--- config.mk ---
export PLATFORM = ihp-sg13g2
export DESIGN_NAME = frame_dump_ctrl
export DESIGN_NICKNAME = d
export VERILOG_FILES = /design/src/rtl/frame_dump_ctrl.sv
export SDC_FILE = /design/constraint.sdc
export NUM_CORES = 1
export LEC_CHECK = 0
export BUFFER_PORTS_ARGS = -buffer_cell sg13g2_buf_2
export CAP_MARGIN = 20
export CELL_PAD_IN_SITES_DETAIL_PLACEMENT = 1
export CELL_PAD_IN_SITES_GLOBAL_PLACEMENT = 1
export CORE_UTILIZATION = 35
export DETAILED_ROUTE_END_ITERATION = 8
export PLACE_DENSITY = 0.7
export REMOVE_ABC_BUFFERS = 1
export SYNTH_ARGS = -nofsm -noshare
export SYNTH_HDL_FRONTEND = slang
export SYNTH_SLANG_ARGS = --single-unit
export TNS_END_PERCENT = 50
--- constraint.sdc ---
create_clock -name i_clk -period 2.8 [get_ports i_clk]
set_input_delay 0.56 -clock i_clk [delete_from_list [all_inputs] [get_ports i_clk]]
set_output_delay 0.56 -clock i_clk [all_outputs]
set_load 0.01 [all_outputs]
--- src/rtl/frame_dump_ctrl.sv ---
// UART command sequencer: snap/dump commands drive fifo_capture and stream the frame to uart_tx.
// Build option FRAME_HEADER_EN prefixes each dump with A5 5A and the 24-bit frame length.
//
// state    | meaning
// IDLE     | waiting for a host command byte
// CAP_GO   | pulse capture_start
// CAP_ARM  | wait for fifo to report busy
// CAP_WAIT | wait for capture to finish
// RD_GO    | pulse read_start, clear byte counter
// RD_WAIT  | wait for read-pointer reset done
// HDR      | load next header byte (header builds only)
// STROBE   | pulse rd_byte_str
// DWAIT    | wait for fifo byte, latch into tx_data
// TXQ      | wait for uart idle, pulse tx_en
// TXARM    | one cycle for uart to raise busy
// TXWAIT   | wait for uart idle, pick next step
// ACK      | load ACK_BYTE for transmission
module frame_dump_ctrl #(
  parameter int unsigned FRAME_BYTES = 153600,
  parameter logic [7:0]  CMD_SNAP    = 8'h53,
  parameter logic [7:0]  CMD_DUMP    = 8'h44,
  parameter logic [7:0]  ACK_BYTE    = 8'h4B,
  parameter logic [7:0]  ERR_BYTE    = 8'h45,
  parameter int unsigned TIMEOUT_CYC = 4800000
) (
  input  logic       i_clk,
  input  logic       i_rstn,
  input  logic       i_rx_done,
  input  logic [7:0] i_rx_data,
  output logic [7:0] o_tx_data,
  output logic       o_tx_en,
  input  logic       i_tx_busy,
  input  logic       i_fifo_busy,
  output logic       o_capture_start,
  output logic       o_read_start,
  input  logic       i_fifo_rrst_done,
  output logic       o_rd_byte_str,
  input  logic       i_data_ready,
  input  logic [7:0] i_data,
  output logic       o_busy,
  output logic       o_err
);

  localparam int CW = $clog2(FRAME_BYTES + 1);
  localparam int TW = $clog2(TIMEOUT_CYC + 1);
  localparam logic [CW-1:0] CNT_LAST = CW'(FRAME_BYTES - 1);
  localparam logic [TW-1:0] TMO_LOAD = TW'(TIMEOUT_CYC - 1);

  typedef enum logic [3:0] {
    S_IDLE, S_CAP_GO, S_CAP_ARM, S_CAP_WAIT, S_RD_GO, S_RD_WAIT, S_HDR,
    S_STROBE, S_DWAIT, S_TXQ, S_TXARM, S_TXWAIT, S_ACK
  } state_t;

  // What the byte currently in the TXQ/TXARM/TXWAIT path is, so TXWAIT knows where to go next.
  typedef enum logic [1:0] {K_DATA, K_HDR, K_ACK, K_ERR} kind_t;

  state_t          state;
  kind_t           kind;
  logic [CW-1:0]   byte_cnt;
  logic [TW-1:0]   tmo;

`ifdef FRAME_HEADER_EN
  localparam logic [23:0] FB24 = 24'(FRAME_BYTES);
  logic [2:0] hdr_idx;

  function automatic logic [7:0] hdr_byte(input logic [2:0] idx);
    case (idx)
      3'd0:    hdr_byte = 8'hA5;
      3'd1:    hdr_byte = 8'h5A;
      3'd2:    hdr_byte = FB24[23:16];
      3'd3:    hdr_byte = FB24[15:8];
      default: hdr_byte = FB24[7:0];
    endcase
  endfunction
`endif

  function automatic logic timed(input state_t s);
    return s inside {S_CAP_ARM, S_CAP_WAIT, S_RD_WAIT, S_DWAIT, S_TXQ, S_TXWAIT};
  endfunction

  always_ff @(posedge i_clk or negedge i_rstn) begin
    if (!i_rstn) begin
      state           <= S_IDLE;
      kind            <= K_DATA;
      o_tx_data       <= '0;
      o_tx_en         <= 1'b0;
      o_capture_start <= 1'b0;
      o_read_start    <= 1'b0;
      o_rd_byte_str   <= 1'b0;
      o_busy          <= 1'b0;
      o_err           <= 1'b0;
      byte_cnt        <= '0;
      tmo             <= '0;
`ifdef FRAME_HEADER_EN
      hdr_idx         <= '0;
`endif
    end else begin
      o_tx_en         <= 1'b0;
      o_capture_start <= 1'b0;
      o_read_start    <= 1'b0;
      o_rd_byte_str   <= 1'b0;
      // Timer reloads by default; only a wait state that stays put counts down.
      tmo             <= TMO_LOAD;
      if (timed(state) && tmo == '0) begin
        o_err <= 1'b1;
        if (kind != K_ERR && !i_tx_busy) begin
          o_tx_data <= ERR_BYTE;
          kind      <= K_ERR;
          state     <= S_TXQ;
        end else begin
          state  <= S_IDLE;
          o_busy <= 1'b0;
        end
      end else begin
        case (state)
          S_IDLE:
            if (i_rx_done && (i_rx_data == CMD_SNAP || i_rx_data == CMD_DUMP)) begin
              o_err  <= 1'b0;
              o_busy <= 1'b1;
              kind   <= K_DATA;
              state  <= (i_rx_data == CMD_SNAP) ? S_CAP_GO : S_RD_GO;
            end
          S_CAP_GO: begin
            o_capture_start <= 1'b1;
            state           <= S_CAP_ARM;
          end
          S_CAP_ARM:
            if (i_fifo_busy) state <= S_CAP_WAIT;
            else             tmo   <= tmo - TW'(1);
          S_CAP_WAIT:
            if (!i_fifo_busy) state <= S_RD_GO;
            else              tmo   <= tmo - TW'(1);
          S_RD_GO: begin
            o_read_start <= 1'b1;
            byte_cnt     <= '0;
            state        <= S_RD_WAIT;
          end
          S_RD_WAIT:
            if (i_fifo_rrst_done) begin
`ifdef FRAME_HEADER_EN
              hdr_idx <= '0;
              state   <= S_HDR;
`else
              state   <= S_STROBE;
`endif
            end else begin
              tmo <= tmo - TW'(1);
            end
          S_HDR: begin
`ifdef FRAME_HEADER_EN
            o_tx_data <= hdr_byte(hdr_idx);
            kind      <= K_HDR;
            state     <= S_TXQ;
`else
            state     <= S_STROBE;
`endif
          end
          S_STROBE: begin
            o_rd_byte_str <= 1'b1;
            kind          <= K_DATA;
            state         <= S_DWAIT;
          end
          S_DWAIT:
            if (i_data_ready) begin
              o_tx_data <= i_data;
              state     <= S_TXQ;
            end else begin
              tmo <= tmo - TW'(1);
            end
          S_TXQ:
            if (!i_tx_busy) begin
              o_tx_en <= 1'b1;
              state   <= S_TXARM;
            end else begin
              tmo <= tmo - TW'(1);
            end
          S_TXARM:
            state <= S_TXWAIT;
          S_TXWAIT:
            if (!i_tx_busy) begin
              case (kind)
                K_DATA: begin
                  byte_cnt <= byte_cnt + CW'(1);
                  state    <= (byte_cnt == CNT_LAST) ? S_ACK : S_STROBE;
                end
`ifdef FRAME_HEADER_EN
                K_HDR:
                  if (hdr_idx == 3'd4) begin
                    state <= S_STROBE;
                  end else begin
                    hdr_idx <= hdr_idx + 3'd1;
                    state   <= S_HDR;
                  end
`endif
                default: begin
                  state  <= S_IDLE;
                  o_busy <= 1'b0;
                end
              endcase
            end else begin
              tmo <= tmo - TW'(1);
            end
          S_ACK: begin
            o_tx_data <= ACK_BYTE;
            kind      <= K_ACK;
            state     <= S_TXQ;
          end
          default: begin
            state  <= S_IDLE;
            o_busy <= 1'b0;
          end
        endcase
      end
    end
  end

endmodule
### After elaboration in Yosys (flattened, before gate mapping)

Cells that the tools add are included.

| storage, ports and cells | value |
|---|---|
| memories kept | 0 |
| input port bits | 23 |
| memory bits (read-only) | 0 |
| output and inout bits | 14 |
| bits in writable memories | 0 |
| latch bits | 0 |
| flip-flop bits (word level) | 61 |

| operators by class | value |
|---|---|
| multiply operators | 0 |
| muxes and demuxes | 49 |
| div/mod/pow operators | 0 |
| bitwise logic cells | 1 |
| shift operators | 0 |
| reductions and logical operators | 22 |
| $lt $le $gt $ge | 0 |
| add/sub/neg operators | 2 |
| equality and inequality tests | 29 |

Operators by type and width:

| cell | count |
|---|---|
| $mux W23 | 6 |
| $pmux W23 S5 | 1 |
| $pmux W4 S13 | 1 |
| $mux W4 | 11 |
| $mux W18 | 2 |
| $pmux W18 S2 | 1 |
| $mux W8 | 3 |
| $logic_not A23 Y1 | 1 |
| $sub A23 B1 Y23 const B | 1 |
| $eq A4 B4 Y1 const B | 5 |
| $add A18 B1 Y18 const B | 1 |
| $eq A18 B18 Y1 const B | 1 |
| $ne A3 B2 Y1 const B | 6 |
| $mux W1 | 17 |
| $eq A4 B3 Y1 const B | 4 |
| $eq A8 B7 Y1 const B | 2 |
| $pmux W8 S2 | 1 |
| $reduce_or A11 Y1 | 1 |
| $eq A4 B2 Y1 const B | 2 |
| $reduce_and A7 Y1 | 1 |
| $mux W2 | 3 |
| $ne A2 B1 Y1 const B | 3 |
| $ne A2 B2 Y1 const B | 3 |
| $ne A3 B3 Y1 const B | 2 |
| 19 further kinds | 24 |

### Depth between registers and ports, before layout

Gate-level depths: netlist of run 1.

| logic depth | value |
|---|---|
| depth in word-level cells | 6 |
| depth in mapped cells | 9 |

### Worst setup path after synthesis of run 1

Ideal clock, no wire load.

| timing | value |
|---|---|
| kind | in2reg |
| start | in i_rx_data[6] |
| end | reg state[0] |
| setup slack | 1.286 ns |
| library setup time | 0.124 ns |
| arrival | 1.389 ns |
| path buffers | 0 |
| required time | 2.676 ns |
| cell stages on the path | 6 |
| cells stage by stage | nor2b_1 -> nand3_1 -> o21ai_1 -> nand3_1 -> nor3_1 -> o21ai_1 |

| between the ends | value |
|---|---|
| word-level cells in the longest chain between the ends | 5 |
| elaborated cells on any way between the ends | 10 |

Ends and longest elaborated chain:

| what | line | RTL |
|---|---|---|
| from (decl) | 29 | `input logic [7:0] i_rx_data,` |
| $eq A8 B7 Y1 (on tied branches) | 117, 121 |  |
| $mux W3 / $logic_or A1 B1 Y1 (equally long branches) | 121, 117 |  |
| $mux W4 / $logic_and A1 B1 Y1 (equally long branches) | 117 | `if (i_rx_done && (i_rx_data == CMD_SNAP \|\| i_rx_data == CMD_DUMP)) begin` |
| $pmux W4 S13 / $ne A3 B3 Y1 (equally long branches) | - |  |
| $mux W4 / $reduce_and A7 Y1 (equally long branches) | - |  |
| to (signal assigned) | 121 | `state <= (i_rx_data == CMD_SNAP) ? S_CAP_GO : S_RD_GO;` |
| to (signal assigned) | 184 | `state <= (byte_cnt == CNT_LAST) ? S_ACK : S_STROBE;` |
| to (decl) | 57 | `state_t state;` |

Several ways; a longest one is shown, not always the timed one. The select of a mux whose other input is x is not followed.
A chain may end at the register's enable or synchronous reset.

### Final worst setup path of run 1

| timing | value |
|---|---|
| start | reg state[3] |
| end | reg byte_cnt[10] |

| between the ends | value |
|---|---|
| word-level cells in the longest chain between the ends | 5 |
| elaborated cells on any way between the ends | 15 |

Ends and longest elaborated chain:

| what | line | RTL |
|---|---|---|
| $eq A4 B2 Y1 (tied with other cells) | 78 | `return s inside {S_CAP_ARM, S_CAP_WAIT, S_RD_WAIT, S_DWAIT, S_TXQ, S_TXWAIT};` |
| $reduce_bool A6 Y1 | 78 |  |
| $logic_and A1 B1 Y1 | 104 | `if (timed(state) && tmo == '0) begin` |
| $not A1 Y1 (no line) | - |  |
| $reduce_and A4 Y1 (no line) | - |  |
| to (signal assigned) | 183 | `byte_cnt <= byte_cnt + CW'(1);` |
| to (decl) | 59 | `logic [CW-1:0] byte_cnt;` |

Several ways; a longest one is shown, not always the timed one.

==> impl_metrics.py, run 1 <==
metrics = {
    "die": {
        "io_pins": 37,
        "die_h_um": 165,
        "die-width_um": 165,
        "taps": 0,
        "start_util_pct": 36.5,
        "core_sq_um": 16200,
        "rows": 33,
        "die_area_sq_um": 27200,
    },
    "setup_path": {
        "r2r_slack_ps": 870,
        "rr_worst_depth": 8,
        "timing.rr.end": "byte_cnt[10]$_DFFE_PN0P_",
        "critPathMaxFanout": 7,
        "crit_required_ps": 3020,
        "cp_num_buf_inv": 2,
        "path_cells": "buf_1, nor2b_1, nand3_1, nand2b_1, a22oi_1, buf_1, nand4_1, mux2_1",
        "reg2reg_from": "state[3]$_DFFE_PN0P_",
        "cp.arrival_ps": 2150,
        "worst_setup_path_end_kind": "register",
        "path_common_cell": "buf_1",
        "slowest_stage": "nand3_1",
        "criticalPathCategory": "reg2reg",
        "crit_family": "simple AND/OR/NAND/NOR gates",
        "cpPeakStageDelay_ps": 260,
        "crit_path_start_kind": "register",
    },
    "timing": {
        "setup_viol": 0,
        "worst_slew_pin_slew_ps": 395,
        "skew_ps": 4.22,
        "period_share_pct": 68.9,
        "fin_crit_ps": 1930,
        "clock.fmax_ghz": 0.518,
        "worst_slew_margin_rel_pct": 84.2,
        "drv_slew": 0,
        "hold_viol": 0,
        "rsz0062_at_grt": "false",
        "drv_fanout": 1,
        "fin_setup_tns_ps": 0,
    },
    "final_layout": {
        "final_cells": 429,
        "drive_above_1_share_pct": 13.5,
        "n_fill_cell": 1136,
        "diodes": 0,
        "syn2layout_area_growth_pct": 13.0,
        "nets": 451,
        "fin_util_pct": 41.3,
    },
    "power": {
        "p_comb_share_pct": 22.7,
        "pwr-share-clk_pct": 24.6,
        "leakage_uw": 0.587,
        "power.density_nw_per_um2": 420,
        "p_sw_share_pct": 26.3,
        "switching_power_uw": 737,
        "p_seq_share_pct": 52.7,
        "p_int_uw": 2060,
        "ir_drop_mv": 3.22,
    },
    "logic_synthesis": {
        "yosys.area.top_type": "dfrbpq_1",
        "synth_area_sq_um": 5900,
        "syn_avg_cell_area_sq_um": 16.3,
        "yosysWarnings": 1,
        "netlist_instances": 363,
        "ys_seq_area_share_pct": 50.6,
        "synth_cell_types": 32,
        "ys_top_cells_by_area": "dfrbpq_1, nor2_1, nand3_1, a21oi_1, o21ai_1",
        "synth_top_area_share_pct": 50.6,
        "ys_seq_elements": 61,
    },
    "cts": {
        "root_buffer": "buf_4",
        "holdBufCountCts": 0,
        "cts.clk_slew.worst_paths_ps": 30,
        "cts_max_level": 4,
        "postCtsSetupBuffers": 0,
        "post_cts_resized": 0,
        "cts_buffers": 17,
        "cts_num_sinks": 61,
        "cts_max_path_buffers": 2,
        "clkLatencyLatePin_ps": 340,
        "cts_tree": "built",
    },
    "placement": {
        "hpwl_um": 8820,
        "io_buffers": 36,
        "place_inst": 409,
        "gp_congestion": 0.456,
    },
    "grt": {
        "antenna_found_initial": 0,
        "grt.overflow.total": 0,
        "first_global_vias": 2946,
        "grtUsageTotal_pct": 6.13,
        "grt_start_max_net_pins": 17,
        "grt_pass1_wl_um": 18800,
    },
    "route": {
        "drt_wl_total_um": 11600,
        "routed-wl-metal4_um": 137,
        "drt_pre_antenna_iters": 4,
        "first_iter_violations": 141,
        "avgRoutedWirePerCell_um": 26.9,
        "vias_per_cell": 6.41,
        "drc": 0,
        "ant_nets": 0,
        "wl_metal3_um": 4860,
        "wl_metal2_um": 6550,
        "vias": 2749,
    },
    "worst_hold_path": {
        "hold_depth": 2,
        "worstHoldPathType": "reg2reg",
        "hp-start": "o_tx_data[5]$_DFFE_PN0P_",
        "hold_path_end": "o_tx_data[5]$_DFFE_PN0P_",
    },
    "outcome": {
        "violations": "fanout limit",
        "outcome": "complete, but fails checks",
    },
    "job": {
        "max_cap_violations": 0,
    },
}
-- sequential cells by signal, indices dropped and copies added (netlist names), 2 cells and up --
signal and flops:
tmo 23, byte_cnt 18, state 4, o_tx_data 8
kind 2
-- layout make-up --
type,count,area (sq um),share of cell area [%]
Timing Repair Buffer,61,510,7.64
Sequential cell,61,2990,44.8
Inverter,21,114,1.71
Multi-Input combinational cell,266,2650,39.7
Clock buffer,17,392,5.87
Clock inverter,3,16.3,0.245
-- worst register-to-register path, stage by stage, from the launching register on --
cell      delay [ps]
dfrbpq_1         240
buf_1            180
nor2b_1          190
nand3_1          260
nand2b_1         200
a22oi_1          210
buf_1            210
nand4_1          170
mux2_1           160
-- metal layers --
layer	GRT usage, %	up-vias	share of wire [%]
Metal1	-	1442	-
Metal2	16.0	1276	57
Metal3	9.19	31	42
Metal4	0.0505	0	1.2
Metal5	0	-	0
-- kinds of logic after synthesis --
kind of cell,share of synthesized area [%]
and+or+nand+nor,27.5
AOI/OAI and AO/OA,10.8
DFF,50.6
buffers and inverters,4.46
xor gates and xnor gates,4.18
muxes,2.46
-- placed cells by master (no fill, tap or decap), types with 17 or more instances in the layout --
cell | netlist | routed
and2_1 | 17 | 17
dfrbpq_1 | 61 | 61
nand3_1 | 29 | 29
o21ai_1 | 19 | 19
buf_2 | 1 | 37
nand2_1 | 22 | 22
nor2_1 | 38 | 38
a21oi_1 | 20 | 20
buf_1 | 10 | 24
inv_1 | 21 | 24
-- metrics by stage --
step | area [sq um] | worst slack (ps) | hold WS [ps] | total power (uW)
4_1_cts | 6670 | 916 | 293 | 2820
3_3_place_gp | 6270 | 941 | 278 | 2100
3_5_place_dp | 6270 | 933 | 284 | 2120
5_1_grt | 6670 | 701 | 309 | 2960
2_1_floorplan | 5760 | 1050 | 273 | 1870
6_report | 6670 | 871 | 291 | 2800
-- power by group through the flow --
stage / registers (uW) / clock network [uW] / logic [uW]
after floorplan: 1490 / 0 / 380
after global placement: 1480 / 0 / 616
after detailed placement: 1490 / 0 / 635
after CTS: 1480 / 702 / 640
after global routing: 1490 / 742 / 726
final: 1480 / 688 / 637
-- synth_stat cells --
library cell and number:
xor2_1 7, buf_1 10, buf_8 1, nor3_1 15
a21o_1 7, nand3_1 29, or3_1 5, nor2_1 38
and4_1 2, nor4_1 6, a22oi_1 6, nor2b_1 7
or4_1 3, dfrbpq_1 61, nand2b_1 12, and3_1 3
nand2_2 1, buf_4 3, buf_2 1, mux2_1 8
a21oi_1 20, nor2_2 1, nand3b_1 2, or2_1 6
and2_1 17, inv_1 21, o21ai_1 19, nand2_1 22
a21oi_2 2, a221oi_1 7, xnor2_1 10, nand4_1 11
-- worst max-delay path by stage --
stage	to	depth (start not counted)	from
2_1_floorplan	byte_cnt[10]$_DFFE_PN0P_	5	state[1]$_DFFE_PN0P_
3_3_place_gp	state[0]$_DFFE_PN0P_	7	i_rx_data[6]
3_5_place_dp	byte_cnt[10]$_DFFE_PN0P_	8	state[3]$_DFFE_PN0P_
4_1_cts	byte_cnt[10]$_DFFE_PN0P_	8	state[3]$_DFFE_PN0P_
5_1_grt	byte_cnt[10]$_DFFE_PN0P_	8	state[0]$_DFFE_PN0P_
6_report	byte_cnt[10]$_DFFE_PN0P_	8	state[3]$_DFFE_PN0P_
Note: power is estimated with default switching activity, not from simulation.
==> run 2, diff against run 1 <==
--- a/config.mk
+++ b/config.mk
@@ -5,13 +5,14 @@
 export SDC_FILE = /design/constraint.sdc
 export NUM_CORES = 1
 export LEC_CHECK = 0
+export ABC_AREA = 1
 export BUFFER_PORTS_ARGS = -buffer_cell sg13g2_buf_2
 export CAP_MARGIN = 20
 export CELL_PAD_IN_SITES_DETAIL_PLACEMENT = 1
 export CELL_PAD_IN_SITES_GLOBAL_PLACEMENT = 1
 export CORE_UTILIZATION = 35
 export DETAILED_ROUTE_END_ITERATION = 8
-export PLACE_DENSITY = 0.7
+export PLACE_DENSITY = 0.72
 export REMOVE_ABC_BUFFERS = 1
 export SYNTH_ARGS = -nofsm -noshare
 export SYNTH_HDL_FRONTEND = slang
==> constraint.sdc (replaced) <==
create_clock -name i_clk -period 1.8 [get_ports i_clk]
set_input_delay 0.36 -clock i_clk [delete_from_list [all_inputs] [get_ports i_clk]]
set_output_delay 0.36 -clock i_clk [all_outputs]
set_load 0.01 [all_outputs]
==> impl_metrics.py, run 2 <==
metrics = {
    "placement": {
        "gp_congestion": 0.535,
        "io_buffers": 36,
        "place_inst": 486,
        "hpwl_um": 9380,
    },
    "setup_path": {
        "timing.rr.end": "tmo[15]$_DFF_PN0_",
        "r2r_slack_ps": 80,
        "reg2reg_from": "tmo[1]$_DFF_PN0_",
        "criticalPathCategory": "reg2reg",
        "crit_required_ps": 2010,
        "critPathMaxFanout": 4,
        "worst_setup_path_end_kind": "register",
        "cp.arrival_ps": 1930,
        "rr_worst_depth": 16,
        "crit_path_start_kind": "register",
    },
    "die": {
        "taps": 0,
        "core_sq_um": 16700,
        "die_area_sq_um": 27400,
        "die-width_um": 165,
        "rows": 34,
        "start_util_pct": 35.6,
        "die_h_um": 165,
        "io_pins": 37,
    },
    "logic_synthesis": {
        "yosys.area.top_type": "dfrbpq_1",
        "yosysWarnings": 1,
        "ys_top_cells_by_area": "dfrbpq_1, nand2_1, nor2_1, inv_1, nand3_1",
        "synth_area_sq_um": 5950,
        "ys_seq_elements": 61,
        "syn_avg_cell_area_sq_um": 14.2,
        "synth_top_area_share_pct": 50.2,
        "ys.flop_type": "dfrbpq_1",
        "synth_common_cells": "nand2_1, inv_1, dfrbpq_1",
        "netlist_instances": 420,
        "synth_cell_types": 26,
        "ys_seq_area_share_pct": 50.2,
        "yosys.cell_count.top_type": "nand2_1",
    },
    "route": {
        "first_iter_violations": 137,
        "drt_pre_antenna_iters": 4,
        "vias": 3032,
        "wl_metal3_um": 5390,
        "drc": 0,
        "drt_wl_total_um": 12600,
        "wl_metal2_um": 7050,
        "avgRoutedWirePerCell_um": 23.8,
        "ant_nets": 0,
        "vias_per_cell": 5.73,
        "routed-wl-metal4_um": 137,
    },
    "job": {
        "max_cap_violations": 0,
    },
    "grt": {
        "antenna_found_initial": 0,
        "grt_pass1_wl_um": 19700,
        "grtUsageTotal_pct": 6.44,
        "first_global_vias": 3176,
        "grt_start_max_net_pins": 17,
        "grt.overflow.total": 0,
    },
    "final_layout": {
        "top_register": "tmo",
        "diodes": 0,
        "layout_commonest_cell": "nand2_1",
        "largest_reg_flops": 23,
        "nets": 551,
        "drive_above_1_share_pct": 18.9,
        "reg_top3": "tmo x23, byte_cnt x18, o_tx_data x8",
        "final_cell_mix": "nand2_1, inv_1, dfrbpq_1",
        "syn2layout_area_growth_pct": 19.8,
        "final_cells": 529,
    },
    "worst_hold_path": {
        "worstHoldPathType": "in2reg",
        "hp-start": "i_tx_busy",
        "hold_depth": 2,
        "hold_path_end": "o_tx_en$_DFF_PN0_",
    },
    "timing": {
        "clock.fmax_ghz": 0.583,
        "whs_ps": 219,
        "worst_slew_pin_slew_ps": 319,
        "setup_viol": 0,
        "drv_slew": 0,
        "rsz0062_at_grt": "true",
        "fin_crit_ps": 1720,
        "worst_slew_margin_rel_pct": 87.3,
        "period_share_pct": 95.3,
        "drv_fanout": 1,
        "hold_viol": 0,
        "skew_ps": 10.6,
    },
    "power": {
        "p_sw_share_pct": 27.2,
        "switching_power_uw": 1190,
        "pwr-share-clk_pct": 24.5,
        "power.density_nw_per_um2": 614,
        "p_comb_share_pct": 25.6,
        "leakage_uw": 0.577,
        "power_uw": 4380,
        "p_seq_share_pct": 49.9,
        "ir_drop_mv": 4.72,
        "p_int_uw": 3190,
    },
    "cts": {
        "cts.clk_slew.worst_paths_ps": 30,
        "cts_tree": "built",
        "cts_max_path_buffers": 2,
        "cts_max_level": 4,
        "cts_buffers": 17,
        "cts_num_sinks": 61,
        "root_buffer": "buf_4",
        "clkLatencyLatePin_ps": 330,
    },
    "outcome": {
        "violations": "fanout limit",
        "outcome": "complete, but fails checks",
    },
}
[run 2: final cells by class]
class / instances / area (sq um)
timing repair buffer: 96 / 811
clock buffer: 17 / 392
multi-input combinational: 287 / 2550
fill: 1236 / 9590
sequential: 61 / 2990
inverter: 65 / 365
clock inverter: 3 / 16.3
[run 2: metrics by stage]
step | setup slack [ps] | instance area (sq um) | util, % | TNS (ps)
6_report | 84.6 | 7130 | 42.7 | 0
5_1_grt | -61.1 | 7130 | 42.7 | -471
4_1_cts | 51.9 | 6900 | 41.3 | 0
3_5_place_dp | -25.4 | 6470 | 38.7 | -25.4
3_3_place_gp | 54.7 | 6470 | 38.7 | 0
2_1_floorplan | -94.8 | 5850 | - | -726
[run 2: how the worst max path moves through the flow]
| stage | startpoint | to | depth (start not counted) |
|---|---|---|---|
| floorplan | tmo[0]$_DFF_PN0_ | o_tx_data[1]$_DFFE_PN0P_ | 10 |
| global placement | byte_cnt[0]$_DFFE_PN0P_ | byte_cnt[16]$_DFFE_PN0P_ | 12 |
| detailed placement | byte_cnt[0]$_DFFE_PN0P_ | byte_cnt[16]$_DFFE_PN0P_ | 12 |
| CTS | byte_cnt[0]$_DFFE_PN0P_ | byte_cnt[16]$_DFFE_PN0P_ | 12 |
| global route | tmo[1]$_DFF_PN0_ | tmo[15]$_DFF_PN0_ | 16 |
| finish | tmo[1]$_DFF_PN0_ | tmo[15]$_DFF_PN0_ | 16 |
[run 2: layer usage]
layer / share of wire [%] / up-vias / GRT usage [%]
Metal5: 0 / - / 0
Metal4: 1.1 / 0 / 0
Metal3: 43 / 21 / 10.2
Metal2: 56 / 1395 / 16.2
Metal1: - / 1616 / -
[run 2: cells by family (layout without fill, tap and decap cells)]
| group | count (synthesis) | after routing | synth area share [%] |
|---|---|---|---|
| simple gates | 227 | 227 | 31.9 |
| xor+xnor | 4 | 4 | 0.976 |
| flops | 61 | 61 | 50.2 |
| buf+inv | 72 | 181 | 7.62 |
| compound gates | 56 | 56 | 9.30 |
[run 2: worst max-delay path, stage by stage (launching register included)]
cell	delay (ps)
dfrbpq_2	190
nor2_2	80
nand3_1	130
nor3_2	110
nand4_1	200
buf_1	110
buf_1	70
buf_1	70
buf_1	70
buf_1	60
buf_1	70
buf_1	80
buf_2	100
nor2_2	60
nand2_1	80
a21oi_1	80
nor2_1	50
[run 2: repair_timing]
item / CTS / global route
endpoints found under the setup margin: 1 / 36
setup buffers: 2 / 21
endpoints found under the hold margin: 0 / 0
hold buffers: 0 / 0
pin swaps: 2 / 10
resized for setup: 0 / 27
[run 2: power groups by stage]
| stage | clock network (uW) | logic, uW | registers [uW] |
|---|---|---|---|
| CTS | 1100 | 1100 | 2180 |
| global placement | 0 | 1070 | 2200 |
| finish | 1070 | 1120 | 2180 |
| floorplan | 0 | 656 | 2200 |
| detailed placement | 0 | 1100 | 2200 |
| global route | 1160 | 1260 | 2210 |
